This run uses the ASAP7 PDK with modified .lib files. The gates' delay, capacitance and power values were changed, so the results differ from those of the original ASAP7. The other PDK files (.lef, .gds, wire RC) are unchanged.

`config.mk`:
```
export PLATFORM = asap7
export DESIGN_NAME = and_reg_rr_arbiter
export DESIGN_NICKNAME = d
export VERILOG_FILES = /design/src/rtl/and_arb_pkg.sv /design/src/rtl/rr_pick.sv /design/src/rtl/and_reg_rr_arbiter.sv
export SDC_FILE = /design/constraint.sdc
export NUM_CORES = 1
export LEC_CHECK = 0
export BUFFER_PORTS_ARGS = -buffer_cell BUFx2_ASAP7_75t_R
export CORE_MARGIN = 1
export CORE_UTILIZATION = 40
export CORNER = TC
export CTS_BUF_LIST = BUFx8_ASAP7_75t_R
export CTS_CLUSTER_SIZE = 30
export DETAILED_ROUTE_END_ITERATION = 12
export GPL_TIMING_DRIVEN = 1
export PLACE_DENSITY_LB_ADDON = 0.2
export REMOVE_ABC_BUFFERS = 1
export SYNTH_ARGS = -nofsm -noshare
export SYNTH_HDL_FRONTEND = slang
export SYNTH_SLANG_ARGS = --single-unit
export TC_NLDM_LIB_FILES = /design/modified/asap7sc7p5t_AO_RVT_TT_nldm_211120.lib /design/modified/asap7sc7p5t_INVBUF_RVT_TT_nldm_220122.lib /design/modified/asap7sc7p5t_OA_RVT_TT_nldm_211120.lib /design/modified/asap7sc7p5t_SIMPLE_RVT_TT_nldm_211120.lib /design/modified/asap7sc7p5t_SEQ_RVT_TT_nldm_220123.lib
```
`constraint.sdc`:
```
# times in ps, capacitances in fF
create_clock -name clk -period 495 [get_ports clk]
set_input_delay 99 -clock clk [delete_from_list [all_inputs] [get_ports clk]]
set_output_delay 99 -clock clk [all_outputs]
set_load 1 [all_outputs]
```
`src/rtl/and_arb_pkg.sv`:
```
// rtl/and_arb_pkg.sv - shared types and default sizes for the AND-stage arbiter
package and_arb_pkg;

  localparam int DEF_NUM_REQ = 4;
  localparam int DEF_DATA_W  = 8;

  // Occupancy of the single-entry result register
  typedef enum logic {
    EMPTY = 1'b0,
    FULL  = 1'b1
  } out_state_t;

endpackage

```
`src/rtl/rr_pick.sv`:
```
// rtl/rr_pick.sv - combinational round-robin pick starting at a rotating pointer
module rr_pick #(
  parameter  int NUM_REQ = 4,
  localparam int ID_W    = $clog2(NUM_REQ)
) (
  input  logic [NUM_REQ-1:0] req,
  input  logic [ID_W-1:0]    rr_ptr,
  output logic [NUM_REQ-1:0] grant,
  output logic [ID_W-1:0]    grant_idx,
  output logic               any_grant
);

  logic [NUM_REQ-1:0]   hi_mask;
  logic [2*NUM_REQ-1:0] dbl_req;
  int                   sel;

  // Requests at or above the pointer sit in the low half, all requests in the
  // high half; the lowest set bit of the double vector is the round-robin winner.
  always_comb begin
    hi_mask   = '0;
    for (int i = 0; i < NUM_REQ; i++) begin
      hi_mask[i] = (i >= int'(rr_ptr));
    end
    dbl_req   = {req, req & hi_mask};
    sel       = 0;
    for (int i = 2*NUM_REQ-1; i >= 0; i--) begin
      if (dbl_req[i]) sel = i;
    end
    any_grant = |req;
    grant_idx = (sel >= NUM_REQ) ? ID_W'(sel - NUM_REQ) : ID_W'(sel);
    grant     = '0;
    if (any_grant) grant[grant_idx] = 1'b1;
  end

endmodule

```
`src/rtl/and_reg_rr_arbiter.sv`:
```
// rtl/and_reg_rr_arbiter.sv - round-robin shared registered AND stage with valid/ready result
module and_reg_rr_arbiter
  import and_arb_pkg::*;
#(
  parameter  int NUM_REQ = DEF_NUM_REQ,
  parameter  int DATA_W  = DEF_DATA_W,
  localparam int ID_W    = $clog2(NUM_REQ)
) (
  input  logic                      clk,
  input  logic                      reset,
  input  logic [NUM_REQ-1:0]        req_valid,
  output logic [NUM_REQ-1:0]        req_ready,
  input  logic [NUM_REQ*DATA_W-1:0] req_a,
  input  logic [NUM_REQ*DATA_W-1:0] req_b,
  output logic                      res_valid,
  input  logic                      res_ready,
  output logic [DATA_W-1:0]         res_data,
  output logic [ID_W-1:0]           res_id,
  output logic                      busy
);

  out_state_t          state;
  logic [ID_W-1:0]     rr_ptr;
  logic [ID_W-1:0]     next_ptr;
  logic [NUM_REQ-1:0]  pick_onehot;
  logic [ID_W-1:0]     pick_idx;
  logic                any_req;
  logic                can_accept;
  logic                grant;
  logic [DATA_W-1:0]   a_sel;
  logic [DATA_W-1:0]   b_sel;

  rr_pick #(.NUM_REQ(NUM_REQ)) u_pick (
    .req       (req_valid),
    .rr_ptr    (rr_ptr),
    .grant     (pick_onehot),
    .grant_idx (pick_idx),
    .any_grant (any_req)
  );

  // Accept when the result register is free or being drained this cycle; never during reset
  always_comb begin
    can_accept = (state == EMPTY) | res_ready;
    grant      = any_req & can_accept & ~reset;
    req_ready  = grant ? pick_onehot : '0;
    a_sel      = req_a[pick_idx*DATA_W +: DATA_W];
    b_sel      = req_b[pick_idx*DATA_W +: DATA_W];
    next_ptr   = (pick_idx == ID_W'(NUM_REQ-1)) ? '0 : pick_idx + ID_W'(1);
    busy       = res_valid | (|req_valid);
  end

  // Output-register FSM, rotation pointer and AND stage
  always_ff @(posedge clk) begin
    if (reset) begin
      state     <= EMPTY;
      res_valid <= 1'b0;
      res_data  <= '0;
      res_id    <= '0;
      rr_ptr    <= '0;
    end else begin
      case (state)
        EMPTY: begin
          if (grant) begin
            state     <= FULL;
            res_valid <= 1'b1;
          end
        end
        FULL: begin
          if (res_ready && !grant) begin
            state     <= EMPTY;
            res_valid <= 1'b0;
          end
        end
        default: begin
          state     <= EMPTY;
          res_valid <= 1'b0;
        end
      endcase
      if (grant) begin
        res_data <= a_sel & b_sel;
        res_id   <= pick_idx;
        rr_ptr   <= next_ptr;
      end
    end
  end

endmodule

```
`asap7_excerpts/config.mk`:
```
# Excerpt of asap7/config.mk
# A value set with ?= is a default, which the design's own settings replace.
export DONT_USE_CELLS          = *x1p*_ASAP7* *xp*_ASAP7*
export DONT_USE_CELLS          += SDF* ICG*
export IO_PLACER_H             ?= M4
export IO_PLACER_V             ?= M5
export MIN_ROUTING_LAYER       ?= M2
export MIN_CLK_ROUTING_LAYER   ?= M4
export MAX_ROUTING_LAYER       ?= M7
```
`asap7_excerpts/tech.lef`:
```
# Excerpt of asap7/lef/asap7_tech_1x_201209.lef
LAYER M2
  TYPE ROUTING ;
  DIRECTION HORIZONTAL ;
  WIDTH 0.018 ;
  PITCH 0.045 0.036 ;
END M2
LAYER M3
  TYPE ROUTING ;
  DIRECTION VERTICAL ;
  PITCH 0.036 ;
  WIDTH 0.018 ;
END M3
LAYER M4
  TYPE ROUTING ;
  DIRECTION HORIZONTAL ;
  PITCH 0.048 ;
  WIDTH 0.024 ;
END M4
LAYER M5
  TYPE ROUTING ;
  DIRECTION VERTICAL ;
  PITCH 0.048 ;
  WIDTH 0.024 ;
END M5
LAYER M6
  TYPE ROUTING ;
  DIRECTION HORIZONTAL ;
  PITCH 0.064 ;
  WIDTH 0.032 ;
END M6
LAYER M7
  TYPE ROUTING ;
  DIRECTION VERTICAL ;
  PITCH 0.064 ;
  WIDTH 0.032 ;
  TYPE ROUTING ;
  DIRECTION VERTICAL ;
END M7
# Excerpt of asap7/lef/asap7sc7p5t_28_R_1x_220121a.lef
SITE asap7sc7p5t
  CLASS CORE ;
  SIZE 0.054 BY 0.270 ;
END asap7sc7p5t
```
`asap7_excerpts/setRC.tcl`:
```
# Excerpt of asap7/setRC.tcl
# Resistance in kohm and capacitance in fF, per um of wire. Final timing uses extracted values instead.
set_layer_rc -layer M2 -resistance 4.62311E-02 -capacitance 1.84542E-01
set_layer_rc -layer M3 -resistance 3.63251E-02 -capacitance 1.53955E-01
set_layer_rc -layer M4 -resistance 2.03083E-02 -capacitance 1.89434E-01
set_layer_rc -layer M5 -resistance 1.93005E-02 -capacitance 1.71593E-01
set_layer_rc -layer M6 -resistance 1.18619E-02 -capacitance 1.76146E-01
set_layer_rc -layer M7 -resistance 1.25311E-02 -capacitance 1.47030E-01
set_wire_rc -signal -resistance 3.23151E-02 -capacitance 1.73323E-01
set_wire_rc -clock -resistance 5.13971E-02 -capacitance 1.44549E-01
```
`asap7_excerpts/modified/cells.lib`:
```
/* modified .lib (not the original values) */
/* An excerpt, not the whole library; the values are the modified ones that the flow read. Cells:
   for some kinds of gate, the type with the most total area after synthesis (run 1). Some cells of
   the worst setup path after synthesis (run 1) are included. Some of that path's arcs have their
   delay table, with only the index points near the path's slews and loads. Where several tables fit
   an arc's edges, the slowest sets its delay; tables that set no delay on this path are left out.
   Further tables are examples, with their first few index points only. All files have the units and
   conditions of the first. Everything else is left out. */
/* /design/modified/asap7sc7p5t_AO_RVT_TT_nldm_211120.lib (modified) */
library (asap7sc7p5t_AO_RVT_TT_nldm_211120) {
  delay_model : table_lookup;
  capacitive_load_unit (1,ff);
  leakage_power_unit : "1pW";
  time_unit : "1ps";
  voltage_unit : "1V";
  input_threshold_pct_fall : 50;
  input_threshold_pct_rise : 50;
  nom_voltage : 0.7;
  output_threshold_pct_fall : 50;
  output_threshold_pct_rise : 50;
  slew_lower_threshold_pct_fall : 10;
  slew_lower_threshold_pct_rise : 10;
  slew_upper_threshold_pct_fall : 90;
  slew_upper_threshold_pct_rise : 90;
  lu_table_template (delay_template_7x7_x1) {
    variable_1 : input_net_transition;
    variable_2 : total_output_net_capacitance;
  }
  power_lut_template (power_template_7x7_x1) {
    variable_1 : input_transition_time;
    variable_2 : total_output_net_capacitance;
  }
  cell (AO32x1_ASAP7_75t_R) {
    area : 0.11664;
    leakage_power () {
      value : 86.832;
    }
    pin (Y) {
      direction : output;
      function : "(A1 * A2 * A3) + (B1 * B2)";
      timing () {
        related_pin : "A1";
        timing_sense : positive_unate;
        timing_type : combinational;
        cell_rise (delay_template_7x7_x1) {
          index_1 ("5, 10, 20");
          index_2 ("0.72, 1.44");
          values ( \
            "26.3713, 30.7451", \
            "27.9125, 32.3503", \
            "31.5689, 35.9948" \
          );
        }
      }
      internal_power () {
        related_pin : "B2";
        when : "(!A1 * !A2 * !A3 * B1)";
        rise_power (power_template_7x7_x1) {
          index_1 ("5, 10, 20");
          index_2 ("0.72, 1.44");
          values ( \
            "0.125334, 0.12988", \
            "0.122255, 0.126748", \
            "0.11753, 0.120886" \
          );
        }
      }
    }
    pin (A1) {
      direction : input;
      capacitance : 0.432063;
    }
    pin (A2) {
      direction : input;
      capacitance : 0.35851;
    }
    pin (A3) {
      direction : input;
      capacitance : 0.400181;
    }
    pin (B1) {
      direction : input;
      capacitance : 0.381024;
    }
    pin (B2) {
      direction : input;
      capacitance : 0.344974;
    }
  }
}
/* /design/modified/asap7sc7p5t_INVBUF_RVT_TT_nldm_220122.lib (modified) */
library (asap7sc7p5t_INVBUF_RVT_TT_nldm_211120) {
  lu_table_template (delay_template_7x7_x1) {
    variable_1 : input_net_transition;
    variable_2 : total_output_net_capacitance;
  }
  cell (BUFx12f_ASAP7_75t_R) {
    area : 0.26244;
    pin (Y) {
      direction : output;
      function : "A";
      timing () {
        related_pin : "A";
        timing_sense : positive_unate;
        timing_type : combinational;
        cell_fall (delay_template_7x7_x1) {
          index_1 ("5, 10, 20");
          index_2 ("5.76, 11.52, 23.04");
          values ( \
            "22.2667, 25.5006, 30.8951", \
            "24.8263, 28.069, 33.4901", \
            "29.6228, 32.8536, 38.2371" \
          );
        }
      }
    }
    pin (A) {
      direction : input;
      capacitance : 2.69431;
    }
  }
  cell (BUFx2_ASAP7_75t_R) {
    area : 0.0729;
    leakage_power () {
      value : 57.2989;
    }
    pin (Y) {
      direction : output;
      function : "A";
    }
    pin (A) {
      direction : input;
      capacitance : 0.614421;
    }
  }
  cell (BUFx6f_ASAP7_75t_R) {
    area : 0.1458;
    pin (Y) {
      direction : output;
      function : "A";
      timing () {
        related_pin : "A";
        timing_sense : positive_unate;
        timing_type : combinational;
        cell_fall (delay_template_7x7_x1) {
          index_1 ("10, 20, 40");
          index_2 ("5.76, 11.52, 23.04");
          values ( \
            "27.3126, 32.4739, 41.6824", \
            "32.1661, 37.328, 46.5145", \
            "40.5552, 45.8964, 55.1583" \
          );
        }
      }
    }
    pin (A) {
      direction : input;
      capacitance : 1.3833;
    }
  }
  cell (INVx1_ASAP7_75t_R) {
    area : 0.04374;
    leakage_power () {
      value : 32.7416;
    }
    pin (Y) {
      direction : output;
      function : "!A";
    }
    pin (A) {
      direction : input;
      capacitance : 0.576533;
    }
  }
  cell (INVx2_ASAP7_75t_R) {
    area : 0.05832;
    pin (Y) {
      direction : output;
      function : "!A";
      timing () {
        related_pin : "A";
        timing_sense : negative_unate;
        timing_type : combinational;
        cell_rise (delay_template_7x7_x1) {
          index_1 ("10, 20");
          index_2 ("1.44, 2.88, 5.76");
          values ( \
            "12.419, 16.7811, 25.4112", \
            "16.606, 22.2288, 31.1707" \
          );
        }
      }
    }
    pin (A) {
      direction : input;
      capacitance : 1.10931;
    }
  }
}
/* /design/modified/asap7sc7p5t_OA_RVT_TT_nldm_211120.lib (modified) */
library (asap7sc7p5t_OA_RVT_TT_nldm_211120) {
  lu_table_template (delay_template_7x7_x1) {
    variable_1 : input_net_transition;
    variable_2 : total_output_net_capacitance;
  }
  power_lut_template (power_template_7x7_x1) {
    variable_1 : input_transition_time;
    variable_2 : total_output_net_capacitance;
  }
  cell (OA211x2_ASAP7_75t_R) {
    area : 0.11664;
    leakage_power () {
      value : 60.2095;
    }
    pin (Y) {
      direction : output;
      function : "(A1 * B * C) + (A2 * B * C)";
      timing () {
        related_pin : "C";
        timing_sense : positive_unate;
        timing_type : combinational;
        when : "(A1 * A2 * B)";
        cell_fall (delay_template_7x7_x1) {
          index_1 ("20, 40, 80");
          index_2 ("1.44, 2.88");
          values ( \
            "75.7872, 83.1206", \
            "89.5932, 96.9158", \
            "115.364, 122.806" \
          );
        }
      }
      internal_power () {
        related_pin : "C";
        when : "(!A1 * A2 * B)";
        rise_power (power_template_7x7_x1) {
          index_1 ("5, 10");
          index_2 ("1.44, 2.88, 5.76");
          values ( \
            "0.211643, 0.218595, 0.227477", \
            "0.209426, 0.216535, 0.226027" \
          );
        }
      }
    }
    pin (A1) {
      direction : input;
      capacitance : 0.527139;
    }
    pin (A2) {
      direction : input;
      capacitance : 0.558261;
    }
    pin (B) {
      direction : input;
      capacitance : 0.425317;
    }
    pin (C) {
      direction : input;
      capacitance : 0.43681;
    }
  }
}
/* /design/modified/asap7sc7p5t_SIMPLE_RVT_TT_nldm_211120.lib (modified) */
library (asap7sc7p5t_SIMPLE_RVT_TT_nldm_211120) {
  lu_table_template (delay_template_7x7_x1) {
    variable_1 : input_net_transition;
    variable_2 : total_output_net_capacitance;
  }
  cell (AND2x2_ASAP7_75t_R) {
    area : 0.08748;
    leakage_power () {
      value : 100.357;
    }
    pin (Y) {
      direction : output;
      function : "(A * B)";
      timing () {
        related_pin : "A";
        timing_sense : positive_unate;
        timing_type : combinational;
        cell_rise (delay_template_7x7_x1) {
          index_1 ("5, 10, 20");
          index_2 ("1.44, 2.88, 5.76");
          values ( \
            "30.8059, 36.4865, 46.356", \
            "32.7262, 38.3896, 48.2971", \
            "36.386, 42.0397, 51.9219" \
          );
        }
      }
    }
    pin (A) {
      direction : input;
      capacitance : 0.454326;
    }
    pin (B) {
      direction : input;
      capacitance : 0.494743;
    }
  }
  cell (NAND2x1_ASAP7_75t_R) {
    area : 0.08748;
    leakage_power () {
      value : 37.4066;
    }
    pin (Y) {
      direction : output;
      function : "(!A) + (!B)";
      timing () {
        related_pin : "A";
        timing_sense : negative_unate;
        timing_type : combinational;
        cell_rise (delay_template_7x7_x1) {
          index_1 ("5, 10");
          index_2 ("0.72, 1.44");
          values ( \
            "10.2733, 13.2079", \
            "11.9716, 15.0025" \
          );
        }
      }
    }
    pin (A) {
      direction : input;
      capacitance : 1.14861;
    }
    pin (B) {
      direction : input;
      capacitance : 1.14878;
    }
  }
  cell (NOR2x1_ASAP7_75t_R) {
    area : 0.08748;
    leakage_power () {
      value : 50.8789;
    }
    pin (Y) {
      direction : output;
      function : "(!A * !B)";
      timing () {
        related_pin : "B";
        timing_sense : negative_unate;
        timing_type : combinational;
        cell_fall (delay_template_7x7_x1) {
          index_1 ("20, 40");
          index_2 ("0.72, 1.44");
          values ( \
            "19.7427, 25.0696", \
            "25.8203, 33.0807" \
          );
        }
      }
    }
    pin (A) {
      direction : input;
      capacitance : 1.11151;
    }
    pin (B) {
      direction : input;
      capacitance : 1.12907;
    }
  }
  cell (OR2x2_ASAP7_75t_R) {
    area : 0.08748;
    pin (Y) {
      direction : output;
      function : "(A) + (B)";
      timing () {
        related_pin : "A";
        timing_sense : positive_unate;
        timing_type : combinational;
        cell_rise (delay_template_7x7_x1) {
          index_1 ("20, 40");
          index_2 ("2.88, 5.76");
          values ( \
            "47.9665, 58.6969", \
            "58.535, 69.284" \
          );
        }
      }
    }
    pin (A) {
      direction : input;
      capacitance : 0.491515;
    }
    pin (B) {
      direction : input;
      capacitance : 0.505141;
    }
  }
  cell (OR3x1_ASAP7_75t_R) {
    area : 0.08748;
    leakage_power () {
      value : 38.5267;
    }
    pin (Y) {
      direction : output;
      function : "(A) + (B) + (C)";
    }
    pin (A) {
      direction : input;
      capacitance : 0.573764;
    }
    pin (B) {
      direction : input;
      capacitance : 0.53647;
    }
    pin (C) {
      direction : input;
      capacitance : 0.536748;
    }
  }
  cell (OR4x1_ASAP7_75t_R) {
    area : 0.10206;
    pin (Y) {
      direction : output;
      function : "(A) + (B) + (C) + (D)";
      timing () {
        related_pin : "D";
        timing_sense : positive_unate;
        timing_type : combinational;
        cell_fall (delay_template_7x7_x1) {
          index_1 ("5, 10");
          index_2 ("1.44, 2.88, 5.76");
          values ( \
            "71.7108, 83.3249, 102.77", \
            "73.4673, 85.0796, 104.532" \
          );
        }
      }
    }
    pin (A) {
      direction : input;
      capacitance : 0.57829;
    }
    pin (B) {
      direction : input;
      capacitance : 0.535299;
    }
    pin (C) {
      direction : input;
      capacitance : 0.531344;
    }
    pin (D) {
      direction : input;
      capacitance : 0.550215;
    }
  }
  cell (XNOR2x2_ASAP7_75t_R) {
    area : 0.16038;
    leakage_power () {
      value : 151.384;
    }
    pin (Y) {
      direction : output;
      function : "(A * B) + (!A * !B)";
      timing () {
        related_pin : "A";
        timing_sense : positive_unate;
        timing_type : combinational;
        when : "B";
        cell_rise (delay_template_7x7_x1) {
          index_1 ("5, 10");
          index_2 ("1.44, 2.88");
          values ( \
            "34.6334, 40.4782", \
            "36.4594, 42.3035" \
          );
        }
      }
    }
    pin (A) {
      direction : input;
      capacitance : 0.894843;
    }
    pin (B) {
      direction : input;
      capacitance : 0.86512;
    }
  }
}
/* /design/modified/asap7sc7p5t_SEQ_RVT_TT_nldm_220123.lib (modified) */
library (asap7sc7p5t_SEQ_RVT_TT_nldm_220123) {
  lu_table_template (delay_template_7x7) {
    variable_1 : input_net_transition;
    variable_2 : total_output_net_capacitance;
  }
  power_lut_template (passive_power_template_7x1) {
    variable_1 : input_transition_time;
  }
  cell (DFFHQNx1_ASAP7_75t_R) {
    area : 0.2916;
    leakage_power () {
      value : 91.8948;
    }
    pin (QN) {
      direction : output;
      function : "IQN";
      timing () {
        related_pin : "CLK";
        timing_sense : non_unate;
        timing_type : rising_edge;
        cell_rise (delay_template_7x7) {
          index_1 ("5, 10, 20");
          index_2 ("0.72, 1.44, 2.88");
          values ( \
            "67.0464, 74.0147, 85.3637", \
            "69.5142, 76.4903, 87.8418", \
            "74.1735, 81.1516, 92.5018" \
          );
        }
      }
    }
    pin (CLK) {
      direction : input;
      capacitance : 0.394031;
      internal_power () {
        when : "(!D * !QN)";
        fall_power (passive_power_template_7x1) {
          index_1 ("5, 10");
          values ( \
            "0.734511, 0.730118" \
          );
        }
      }
    }
    pin (D) {
      direction : input;
      capacitance : 0.463822;
    }
    ff (IQN,IQNN) {
      clocked_on : "CLK";
      next_state : "!D";
    }
  }
}
```
# results with the modified .lib
Word-level counts from Yosys, hierarchy flattened
Cells that the tools add are included.
Widths: inputs -> output; s select.
{"block": "totals", "wordCells": 51, "reg_bits": 14, "output_inout_bits": 16}
{"block": "op_classes", "n_eq_ne": 3, "n_bitwise": 8, "shifts": 2, "magnitude_cmp": 6, "n_reduce_logical": 5, "n_mux": 20, "addsub": 2}
{"cell": "$mux 32", "count": 7}
{"cell": "$shiftx 32x6->8", "count": 2}
{"cell": "$ge 32x4->1 const B", "count": 1}
{"cell": "$and 8x8->8", "count": 1}
{"cell": "$mux 4", "count": 2}
{"cell": "$mux 1", "count": 5}
{"cell": "$and 4x4->4", "count": 1}
{"cell": "$ge 1x2->1 const A", "count": 2}
{"cell": "$mux 2", "count": 2}
{"cell": "$pmux 1 s2", "count": 2}
{"cell": "$reduce_or 4->1", "count": 1}
{"cell": "$lt 2x3->1 const B", "count": 1}
{"cell": "$mux 3", "count": 1}
{"cell": "$add 2x1->2 const B", "count": 1}
{"cell": "$and 1x1->1", "count": 2}
{"cell": "$demux 1 s2", "count": 1}
{"cell": "$eq 2x2->1 const B", "count": 1}
{"cell": "$ge 2x1->1 const B", "count": 1}
{"cell": "$ge 2x2->1 const A", "count": 1}
{"cell": "$logic_and 1x1->1", "count": 2}
{"cell": "$ne 2x1->1 const B", "count": 1}
{"cell": "$ne 2x2->1 const B", "count": 1}
{"cell": "$not 1->1", "count": 2}
{"cell": "$or 1x1->1", "count": 2}
{"cell": "other kinds (3)", "count": 3}

Longest topological paths before layout
Gate-level depths: netlist (run 1).
{"block": "logic_depth", "ltp_word": 16, "depth_mapped": 8, "depth_no_buf": 5}

Cells and area by module
Synthesis (run 1) repeated with hierarchy kept, for this count alone.
{"block": "hier_totals", "hier_cells": 143, "hier_area_um2": 17.059}
{"module": "and_reg_rr_arbiter", "cells_per_inst": 115, "instances": 1, "area_per_inst_um2": 14.055, "seq_area_each_um2": 4.082}
{"module": "rr_pick", "cells_per_inst": 28, "instances": 1, "area_per_inst_um2": 3.003, "seq_area_each_um2": 0.000}

Least setup slack after synthesis (run 1)
Ideal clock, no wire load.
{"block": "synth_path", "path_kind": "input -> output", "start": "input port req_valid[1]", "end": "output port req_ready[1]", "arrival_time_ps": 422.7, "stages": 7, "slack_ps": -26.7, "path_cell_list": "OR4x1 -> OA211x2 -> BUFx6f -> BUFx12f -> INVx2 -> OR2x2 -> NOR2x1"}
{"block": "synth_via", "elab_chain_cells": 14, "elab_cells_between_ends": 20, "cone_classes": "add/sub (1); order compare (3); mux (11); bitwise (3); reduce/logical (2)"}
{"element": "start, declared", "line": "and_reg_rr_arbiter.sv:11", "text": "input logic [NUM_REQ-1:0] req_valid,"}
{"element": "$mux 32 (6 in a row)", "line": "rr_pick.sv:27", "text": "if (dbl_req[i]) sel = i;"}
{"element": "$ge 32x4->1 / $sub 2x1->2 (equally long branches)", "line": "rr_pick.sv:30", "text": "grant_idx = (sel >= NUM_REQ) ? ID_W'(sel - NUM_REQ) : ID_W'(sel);"}
{"element": "$mux 2", "line": "rr_pick.sv:30"}
{"element": "$lt 2x3->1 (implied by the code) / $ge 2x1->1 (equally long branches)", "line": "rr_pick.sv:32", "text": "if (any_grant) grant[grant_idx] = 1'b1;"}
{"element": "$logic_and 1x1->1 (implied by the code)", "line": "rr_pick.sv:32"}
{"element": "$mux 1 (implied by the code)", "line": "rr_pick.sv:32"}
{"element": "$demux 1 s2", "line": "rr_pick.sv:32"}
{"element": "$mux 4", "line": "rr_pick.sv:32"}
{"element": "$mux 4 *", "line": "and_reg_rr_arbiter.sv:45", "text": "req_ready = grant ? pick_onehot : '0;"}
{"element": "end, declared", "line": "and_reg_rr_arbiter.sv:12", "text": "output logic [NUM_REQ-1:0] req_ready,"}
Mark *: on every way between the ends. The rest lies on a longest branch, timed or not.

Worst setup path after layout (run 1)
{"block": "layout_path", "start": "input port req_valid[0]", "end": "output port req_ready[3]"}
{"block": "layout_via", "elab_chain_cells": 13, "elab_cells_between_ends": 19, "cone_classes": "add/sub (1); order compare (3); mux (10); bitwise (3); reduce/logical (2)"}
{"element": "$mux 32 (5 in a row)", "line": "rr_pick.sv:27"}
{"element": "$ge 32x4->1 / $sub 2x1->2 (equally long branches)", "line": "rr_pick.sv:30"}
{"element": "$mux 2", "line": "rr_pick.sv:30"}
{"element": "$lt 2x3->1 (implied by the code) / $ge 2x1->1 (equally long branches)", "line": "rr_pick.sv:32"}
{"element": "$logic_and 1x1->1 (implied by the code)", "line": "rr_pick.sv:32"}
{"element": "$mux 1 (implied by the code)", "line": "rr_pick.sv:32"}
{"element": "$demux 1 s2", "line": "rr_pick.sv:32"}
{"element": "$mux 4", "line": "rr_pick.sv:32"}
{"element": "$mux 4 *", "line": "and_reg_rr_arbiter.sv:45"}
Marked as above.

Cells and area after synthesis (run 1), for the excerpt's cell types
{"cell_type": "DFFHQNx1", "count": 14, "area_um2": 4.082}
{"cell_type": "OA211x2", "count": 19, "area_um2": 2.216}
{"cell_type": "AO32x1", "count": 16, "area_um2": 1.866}
{"cell_type": "INVx1", "count": 26, "area_um2": 1.137}
{"cell_type": "BUFx2", "count": 13, "area_um2": 0.948}
{"cell_type": "OR3x1", "count": 10, "area_um2": 0.875}
{"cell_type": "AND2x2", "count": 3, "area_um2": 0.262}
{"cell_type": "BUFx12f", "count": 1, "area_um2": 0.262}
{"cell_type": "NAND2x1", "count": 3, "area_um2": 0.262}
{"cell_type": "NOR2x1", "count": 3, "area_um2": 0.262}
{"cell_type": "OR2x2", "count": 3, "area_um2": 0.262}
{"cell_type": "XNOR2x2", "count": 1, "area_um2": 0.160}
{"cell_type": "BUFx6f", "count": 1, "area_um2": 0.146}
{"cell_type": "OR4x1", "count": 1, "area_um2": 0.102}
{"cell_type": "INVx2", "count": 1, "area_um2": 0.058}
{"cell_type": "other types (9)", "count": 26, "area_um2": 3.091}
{"cell_type": "total", "count": 141, "area_um2": 15.994}

Cell delays on the worst setup path before layout (run 1)
Ideal clock, no wire load.
{"block": "synth_path_start", "path_kind": "input -> output", "input_arrival_ps": 99.0}
{"cell_type": "OR4x1", "pins": "D to Y", "edges": "fall to fall", "in_slew_ps": 0.0, "load_cap_fF": 2.16, "cell_delay_ps": 75.8}
{"cell_type": "OA211x2", "pins": "C to Y", "edges": "fall to fall", "in_slew_ps": 42.2, "load_cap_fF": 1.38, "cell_delay_ps": 90.7}
{"cell_type": "BUFx6f", "pins": "A to Y", "edges": "fall to fall", "in_slew_ps": 27.9, "load_cap_fF": 6.45, "cell_delay_ps": 36.1}
{"cell_type": "BUFx12f", "pins": "A to Y", "edges": "fall to fall", "in_slew_ps": 17.1, "load_cap_fF": 6.34, "cell_delay_ps": 28.6}
{"cell_type": "INVx2", "pins": "A to Y", "edges": "fall to rise", "in_slew_ps": 12.4, "load_cap_fF": 2.45, "cell_delay_ps": 16.7}
{"cell_type": "OR2x2", "pins": "A to Y", "edges": "rise to rise", "in_slew_ps": 20.5, "load_cap_fF": 3.20, "cell_delay_ps": 49.4}
{"cell_type": "NOR2x1", "pins": "B to Y", "edges": "rise to fall", "in_slew_ps": 33.3, "load_cap_fF": 1.00, "cell_delay_ps": 26.4}
{"block": "synth_path_end", "arrival_time_ps": 422.7, "required_time_ps": 396.0, "slack_ps": -26.7}

# results with the modified .lib
==> run_results.csv, run 1 <==
group,metric,value,unit
status,outcome,"complete, but fails checks",
status,violations,"negative setup slack",
floorplanning,dieArea,69.27,sq um
sta,finalSetupViolations,4,
clock_network,cts_tree,"done",
worst_setup_path,ff2ff_path_depth,6,
clock_network,htreeDepth,1,
drt,drc,0,
yosys,netlist_area,15.99,sq um
worst_setup_path,crit_path_top_delay_cell,"OA211x2",
yosys,yosys-top-cells-area,"DFFHQNx1 (26%), OA211x2 (14%), AO32x1 (12%)",
place,dp_hpwl,390.8,microns
floorplanning,num_rows,23,
yosys,syn_area_per_cell,0.1134,sq um
sta,worst_pin_slew,167.9,ps
clock_network,clk_pin_slew,16,ps
yosys,synth_compound_area_share,42.66,%
final_layout,final_cells,276,
final_layout,n_antenna_cell,0,
sta,slew_violations,0,
worst_setup_path,cp.depth,7,
drt,antenna_left,0,
sta,finalClockSkew,1.625,ps
worst_setup_path,cp_max_fo,3,
yosys,synth_area_leader_cell,"DFFHQNx1",
global_routing,grt_max_degree,17,
yosys,ys_seq_elements,14,
power_and_ir_drop,ir_worst_vdd,0.003092,V
sta,timing_hold_violations_final,0,
drt,drt_pass1_iterations,4,
worst_setup_path,worstPathArrival,405,ps
floorplanning,core,38.90,sq um
yosys,synth_comb_area_leader,"compound AO/OA/AOI/OAI gates",
drt,wl_m4,59,microns
global_routing,grt_pass1_wl,751,microns
floorplanning,dieHeight,8.323,microns
place,gp_congestion,0.5256,
final_layout,multiInputGateArea,9.433,sq um
flow_run,drv_cap,0,
worst_setup_path,path_cells,"BUFx12f -> OR4x1 -> OA211x2 -> INVx2 -> OR2x6 -> NOR2x2 -> BUFx3",
yosys,synth-simple-area-share,14.31,%
global_routing,grt_overflow_total,0,
sta,fin_ws,-9.000,ps
yosys,yosysWarnings,1,
power_and_ir_drop,total_power,201.8,uW
sta,max_clock_freq,1.984,GHz
drt,drt_iter0_markers,42,
drt,num_vias,1764,
drt,wl_m3,216,microns
worst_setup_path,cp-start-kind,"input port",
worst_setup_path,worstSetupPathType,"input port to output pin",
final_layout,n_fill_cell,202,
worst_setup_path,critPathRequiredTime,396,ps
clock_network,numCtsBuffers,3,
power_and_ir_drop,power.density,8132,nW/um^2
worst_setup_path,critPathMaxStageDelay,89,ps
power_and_ir_drop,p_leak,10.31,nW
yosys,synth_xor_area_share,1.003,%
yosys,yosys.area_share.adder,0,%
min_path,holdPathStages,1,
drt,drt-m2-wl,161,microns
sta,slew_headroom,47.52,%
yosys,synthDistinctLibCells,24,
place,io_buffers,86,
drt,viasPerCell,6.391,
final_layout,design_area,24.82,sq um
worst_setup_path,path_buf_inv,3,
clock_network,clock_sinks,14,
drt,wire_per_inst,1.739,microns
clock_network,insertion_delay,61,ps
floorplanning,ioPinCount,87,
final_layout,fin_util,63.79,%
clock_network,cts_root_buffer,"BUFx8",
final_layout,layout.nets,302,
clock_network,hold_buffers,0,
yosys,syn_inst,141,
global_routing,grt_pass1_vias,1825,
sta,post-route-period-util,101.8,%
floorplanning,start_util,41.12,%
place,postPlaceCellArea,23.04,sq um
clock_network,clockBufferDepth,2,
drt,routed_wl,480,microns
final_layout,drive_gt1_share,60.43,%
yosys,seq_area_frac_synth,25.52,%
place,dp.cells,267,
final_layout,syn_to_final_growth,55.15,%
global_routing,grt_usage,8.587,%
yosys,synth_top_area_share,25.52,%
worst_setup_path,crit_family,"simple AND/OR/NAND/NOR gates",
floorplanning,die_w,8.323,microns
sta,finalCriticalPeriod,504.0,ps
min_path,hold_class,"register to register",
final_layout,final-seq-area,4.082,sq um
worst_setup_path,cp-end-kind,"output pin",
sta,rsz0062_at_grt,"yes",
[worst reg2reg max path, stage delays in order (launching register included)]
cell	delay, ps
DFFHQNx1	96
AND2x2	56
BUFx3	28
AOI21x1	67
OA211x2	92
AO32x1	33
AO221x2	38
[state kept, by name, indices dropped and copies added (netlist names)]
name,flops
rr_ptr,2
res_valid,1
res_data,8
state,1
res_id,2
[through the flow]
step | hold slack, ps | worst slack, ps | setup TNS [ps]
2_1_floorplan | 75.54 | -29.45 | -58.89
3_3_place_gp | 80.97 | -18.68 | -39.80
3_5_place_dp | 81.22 | -23.16 | -58.23
4_1_cts | 82.85 | -4.967 | -8.631
5_1_grt | 85.01 | -18.45 | -62.27
6_report | 82.78 | -9.000 | -22.64
[cell families after synthesis]
logic type / after synthesis
buffers and inverters: 43
XOR/XNOR: 1
AND/OR/NAND/NOR: 26
flip-flops: 14
AO/OA/AOI/OAI: 57
[cell usage after synthesis]
cell	count
DFFHQNx1	14
INVx1	26
BUFx3	1
AO221x2	1
BUFx2	13
BUFx6f	1
AOI21x1	3
AND2x2	3
OR4x1	1
XNOR2x2	1
NAND2x1	3
OA21x2	3
OAI21x1	2
AOI211x1	1
OR3x1	10
AO21x1	4
BUFx12f	1
AND3x1	3
AO32x1	16
NOR2x1	3
OA211x2	19
AO221x1	8
INVx2	1
OR2x2	3
[worst paths after layout]
check	from	endpoint	slack [ps]
max reg2reg	rr_ptr[1]	res_data[5]	70
min reg2reg	res_id[1]	res_id[1]	83
max	req_valid[0]	req_ready[3]	-9
min	res_id[1]	res_id[1]	83
[power breakdown]
part           leakage, nW  switching, mW  internal [mW]  total (mW)
Sequential            1.26        0.00372         0.0538      0.0575
Clock                0.401         0.0110         0.0475      0.0585
Combinational         8.65         0.0307         0.0551      0.0858
[layout make-up]
cell class / count / share of cell area [%]
Timing Repair Buffer: 101 / 32.43
Clock buffer: 4 / 2.820
Multi-Input combinational cell: 84 / 38.01
Sequential cell: 14 / 16.45
Inverter: 27 / 4.877
Tap cell: 46 / 5.405
[cell usage in the layout, fill, tap and decap left out, types with 4 or more instances in the layout]
master and instances:
BUFx3 18, DFFHQNx1 14, BUFx8 4, AO32x1 16
BUFx2 80, OR3x1 10, AO221x1 7, AO21x1 4
INVx1 25, OA211x2 19
[per-layer routing]
metal	track usage [%]	part of all wire [%]	up-vias
M1	-	-	699
M2	16.21	34	872
M3	16.79	45	147
M4	3.963	12	46
M5	5.317	9.0	0
M6	0	0	0
M7	0	0	-
[timing repair]
item,CTS,global route
pin swaps,4,3
resized for setup,16,1
endpoints found under the setup margin,4,4
setup buffers,3,2
(Power assumes the default switching activity.)
==> run 2, diff against run 1 <==
Settings changed: SETUP_SLACK_MARGIN set to 40.0.
# results with the modified .lib
==> run_results.csv, run 2 (same netlist as run 1, synthesis figures left out) <==
group,metric,value,unit
drt,drt_pass1_iterations,2,
status,violations,"negative setup slack",
clock_network,cts_root_buffer,"BUFx8",
clock_network,hold_buffers,0,
min_path,min-delay-start,"res_id[1]",
power_and_ir_drop,p_switching,46.53,uW
sta,finalCriticalPeriod,510.0,ps
final_layout,max_flop_register,"res_data",
drt,num_vias,1807,
drt,drc,0,
drt,routed_wl,492,microns
floorplanning,dieHeight,8.323,microns
final_layout,final_cell_mix,"BUFx2 (78), INVx1 (25), BUFx3 (22)",
final_layout,final_cells,281,
power_and_ir_drop,pwr-share-clk,28.3,%
worst_setup_path,worstSetupStartpoint,"req_valid[0]",
worst_setup_path,regToRegSetupSlack,68,ps
status,outcome,"complete, but fails checks",
power_and_ir_drop,p_int,161.3,uW
final_layout,reg_top3,"res_data (8), res_id (2), rr_ptr (2)",
floorplanning,dieArea,69.27,sq um
clock_network,numCtsBuffers,3,
sta,fin_ws,-15.00,ps
drt,viasPerCell,6.431,
worst_setup_path,critPathRequiredTime,396,ps
place,dp.cells,267,
sta,timing_hold_violations_final,0,
place,io_buffers,86,
flow_run,drv_cap,0,
floorplanning,ioPinCount,87,
min_path,hold_path_end,"res_id[1]",
drt,antenna_left,0,
clock_network,clock_sinks,14,
final_layout,syn_to_final_growth,59.16,%
global_routing,grt_usage,8.587,%
global_routing,grt_overflow_total,0,
place,gp_congestion,0.5256,
worst_setup_path,r2r-start,"rr_ptr[1]",
worst_setup_path,cp_max_fo,3,
final_layout,mostFrequentLayoutCell,"BUFx2",
sta,finalSetupViolations,4,
drt,drt_iter0_markers,63,
global_routing,grt_max_degree,17,
sta,worst_pin_slew,168.3,ps
power_and_ir_drop,sequentialPowerShare,27.7,%
sta,slew_violations,0,
final_layout,drive_gt1_share,61.28,%
floorplanning,start_util,41.12,%
worst_setup_path,worstReg2RegEnd,"res_data[5]",
power_and_ir_drop,power.density,8165,nW/um^2
sta,post-route-period-util,103.0,%
sta,slew_headroom,47.41,%
power_and_ir_drop,switching_share,22.38,%
clock_network,clockBufferDepth,2,
final_layout,largest_register_ffs,8,
final_layout,layout.nets,307,
clock_network,htreeDepth,1,
min_path,holdPathStages,1,
floorplanning,core,38.90,sq um
clock_network,clk_pin_slew,17,ps
power_and_ir_drop,ir_worst_vdd,0.003205,V
clock_network,cts_tree,"done",
global_routing,grt_pass1_wl,751,microns
final_layout,n_antenna_cell,0,
sta,tns,-37.10,ps
sta,max_clock_freq,1.961,GHz
clock_network,insertion_delay,61,ps
floorplanning,die_w,8.323,microns
drt,wire_per_inst,1.751,microns
global_routing,grt_pass1_vias,1829,
min_path,hold_class,"register to register",
sta,finalClockSkew,1.270,ps
power_and_ir_drop,combPwrFrac,44.1,%
worst_setup_path,worstPathArrival,411,ps
place,dp_hpwl,390.8,microns
worst_setup_path,cp-end-kind,"output pin",
sta,rsz0062_at_grt,"yes",
worst_setup_path,worstSetupPathType,"input port to output pin",
worst_setup_path,cp-start-kind,"input port",
floorplanning,num_rows,23,
power_and_ir_drop,p_leak,10.72,nW
worst_setup_path,ff2ff_path_depth,6,
## run 2: cell count changes in the layout (fill, tap and decap cells not counted), sizes merged
cell / previous run / this run
BUF: 105 / 110
## run 2: repair_timing
| action | in CTS | in global routing |
|---|---|---|
| gates resized for setup | 16 | 8 |
| setup endpoints to repair | 4 | 4 |
| pin swaps | 5 | 13 |
| setup buffers | 3 | 7 |
| hold endpoints to repair | 0 | 0 |
## run 2: worst max path at each step
stage	to	slack, ps	depth (start not counted)
after floorplan	req_ready[1]	-29	5
after detailed placement	req_ready[3]	-23	7
final	req_ready[3]	-15	7
after global routing	req_ready[3]	-23	7
after CTS	req_ready[3]	-5	7
after global placement	req_ready[3]	-19	7
## run 2: layout make-up
class                      instances  area [sq um]
fill                             196         13.44
multi-input combinational         84         9.433
timing repair buffer             106         8.690
sequential                        14         4.082
tap                               46         1.341
inverter                          27         1.210
clock buffer                       4        0.6998
## run 2: power by group through the flow
| stage | Clock, mW | Combinational [mW] | Sequential (mW) |
|---|---|---|---|
| 5_1_grt | 0.0600 | 0.0947 | 0.0577 |
| 4_1_cts | 0.0592 | 0.0841 | 0.0576 |
| 3_3_place_gp | 0 | 0.0753 | 0.0591 |
| 6_report | 0.0588 | 0.0916 | 0.0575 |
| 3_5_place_dp | 0 | 0.0765 | 0.0592 |
| 2_1_floorplan | 0 | 0.0425 | 0.0586 |
## run 2: metal layers
| layer | GRT usage [%] | vias to the layer above | wire length [microns] |
|---|---|---|---|
| M1 | - | 709 | - |
| M2 | 16.27 | 887 | 162 |
| M3 | 16.75 | 165 | 224 |
| M4 | 3.963 | 46 | 61 |
| M5 | 5.317 | 0 | 43 |
| M6 | 0 | 0 | 0 |
| M7 | 0 | - | 0 |
## run 2: per-stage QoR
step | util [%] | hold WS [ps] | worst slack [ps] | instance area, sq um | total power, mW
2_1_floorplan | - | 75.54 | -29.45 | 14.55 | 0.1011
3_3_place_gp | 59.22 | 80.97 | -18.68 | 23.04 | 0.1344
3_5_place_dp | 59.22 | 81.22 | -23.16 | 23.04 | 0.1357
4_1_cts | 63.04 | 82.85 | -4.862 | 24.52 | 0.2009
5_1_grt | 65.44 | 85.04 | -22.75 | 25.46 | 0.2125
6_report | 65.44 | 82.01 | -15.00 | 25.46 | 0.2079
## run 2: worst max-delay path: stages
cell	delay, ps
BUFx12f	18
OR4x1	73
OA211x2	91
INVx2	24
OR2x6	49
NOR2x2	18
BUFx3	37
==> run 3, diff against run 2 <==
Settings changed: CELL_PAD_IN_SITES_DETAIL_PLACEMENT set to 1, CELL_PAD_IN_SITES_GLOBAL_PLACEMENT set to 2, CORE_UTILIZATION 40 to 21.
# results with the modified .lib
==> run_results.csv, run 3 (same netlist as run 1, synthesis figures left out) <==
group,metric,value,unit
status,outcome,"complete, but fails checks",
status,violations,"negative setup slack",
min_path,hold_class,"register to register",
drt,viasPerCell,5.963,
worst_setup_path,cp_max_fo,3,
sta,finalCriticalPeriod,507.4,ps
clock_network,htreeDepth,1,
final_layout,largest_register_ffs,8,
drt,drt_iter0_markers,38,
worst_setup_path,cp-start-kind,"input port",
final_layout,syn_to_final_growth,60.53,%
worst_setup_path,r2r-start,"rr_ptr[1]",
drt,num_vias,1783,
sta,timing_hold_violations_final,0,
final_layout,drive_gt1_share,60.85,%
drt,antenna_left,0,
floorplanning,dieArea,115.1,sq um
drt,drt_pass1_iterations,3,
worst_setup_path,cp-end-kind,"output pin",
final_layout,reg_top3,"res_data (8), res_id (2), rr_ptr (2)",
clock_network,cts_root_buffer,"BUFx8",
clock_network,clk_pin_slew,18,ps
global_routing,grt_overflow_total,0,
clock_network,cts_tree,"done",
place,gp_congestion,0.5357,
final_layout,final_cell_mix,"BUFx2 (79), INVx1 (25), BUFx3 (23)",
place,dp_hpwl,448.5,microns
floorplanning,start_util,21.29,%
sta,tns,-27.21,ps
floorplanning,num_rows,32,
floorplanning,dieHeight,10.73,microns
global_routing,grt_usage,5.834,%
final_layout,final-seq-area,4.097,sq um
sta,finalSetupViolations,3,
clock_network,insertion_delay,61,ps
clock_network,clock_sinks,14,
floorplanning,core,75.12,sq um
min_path,hold_path_end,"res_id[1]",
final_layout,n_antenna_cell,0,
sta,post-route-period-util,102.5,%
sta,slew_headroom,46.87,%
sta,finalClockSkew,1.623,ps
drt,drc,0,
final_layout,layout.nets,307,
sta,fin_ws,-12.45,ps
global_routing,grt_pass1_wl,842,microns
worst_setup_path,worstReg2RegEnd,"res_data[5]",
global_routing,grt_pass1_vias,1849,
min_path,min-delay-start,"res_id[1]",
sta,slew_violations,0,
final_layout,fin_util,34.18,%
sta,worst_pin_slew,170.0,ps
floorplanning,die_w,10.73,microns
worst_setup_path,worstPathArrival,408,ps
sta,rsz0062_at_grt,"yes",
power_and_ir_drop,ir_worst_vdd,0.002081,V
worst_setup_path,critPathRequiredTime,396,ps
worst_setup_path,worstSetupPathType,"input port to output pin",
sta,max_clock_freq,1.971,GHz
drt,wire_per_inst,1.853,microns
clock_network,numCtsBuffers,3,
final_layout,max_flop_register,"res_data",
power_and_ir_drop,power.density,8096,nW/um^2
floorplanning,ioPinCount,87,
flow_run,drv_cap,0,
drt,routed_wl,554,microns
clock_network,hold_buffers,0,
final_layout,mostFrequentLayoutCell,"BUFx2",
place,io_buffers,86,
worst_setup_path,regToRegSetupSlack,68,ps
min_path,holdPathStages,1,
final_layout,n_fill_cell,486,
clock_network,clockBufferDepth,2,
power_and_ir_drop,total_power,207.9,uW
power_and_ir_drop,p_leak,10.51,nW
final_layout,multiInputGateArea,9.331,sq um
worst_setup_path,ff2ff_path_depth,6,
global_routing,grt_max_degree,17,
-- run 3: metrics by stage --
step | area, sq um | hold slack [ps] | cells | setup WS (ps)
2_1_floorplan | 14.55 | 75.54 | 125 | -29.45
3_3_place_gp | 23.71 | 83.40 | 286 | -22.96
3_5_place_dp | 23.71 | 82.96 | 286 | -25.55
4_1_cts | 25.06 | 84.18 | 296 | -23.86
5_1_grt | 25.68 | 87.40 | 299 | -24.35
6_report | 25.68 | 82.49 | 299 | -12.45
-- run 3: how the worst max path moves through the flow --
| stage | to | start | depth (start not counted) | slack (ps) |
|---|---|---|---|---|
| after global placement | req_ready[3] | req_valid[1] | 7 | -23 |
| after global routing | req_ready[3] | rr_ptr[1] | 6 | -24 |
| after detailed placement | req_ready[3] | req_valid[1] | 7 | -26 |
| after CTS | req_ready[3] | rr_ptr[1] | 6 | -24 |
| after floorplan | req_ready[1] | req_valid[1] | 5 | -29 |
| final | req_ready[3] | req_valid[3] | 7 | -12 |
-- run 3: area by class of cell --
type,instances,area share [%]
Timing Repair Buffer,106,32.99
Multi-Input combinational cell,84,36.34
Tap cell,64,7.269
Sequential cell,14,15.96
Clock buffer,4,2.726
Inverter,27,4.713
-- run 3: layer usage --
metal	global-route usage (%)	part of all wire (%)	wire length, microns	up-vias
M2	11.17	36	199	913
M5	4.201	11	62	0
M3	11.25	44	242	107
M7	0	0	0	-
M6	0	0	0	0
M1	-	-	-	709
M4	2.164	8.8	49	54
-- run 3: critical path, stage by stage --
cell and delay (ps):
BUFx3 21, OR4x1 71, OA211x2 89, INVx2 19
OR2x2 48, NOR2x1 24, BUFx3 36
-- run 3: power by group --
part | switching, mW | total, mW | leakage [nW] | internal, mW
Sequential | 0.00418 | 0.0582 | 1.28 | 0.0540
Clock | 0.0121 | 0.0596 | 0.401 | 0.0476
Combinational | 0.0307 | 0.0900 | 8.83 | 0.0593
Total | 0.0469 | 0.208 | 10.5 | 0.161
-- run 3: repair_timing --
action                     in CTS  in global routing
setup buffers                   6                  3
setup endpoints to repair       4                  4
pin swaps                       4                  3
resized for setup               7                 10
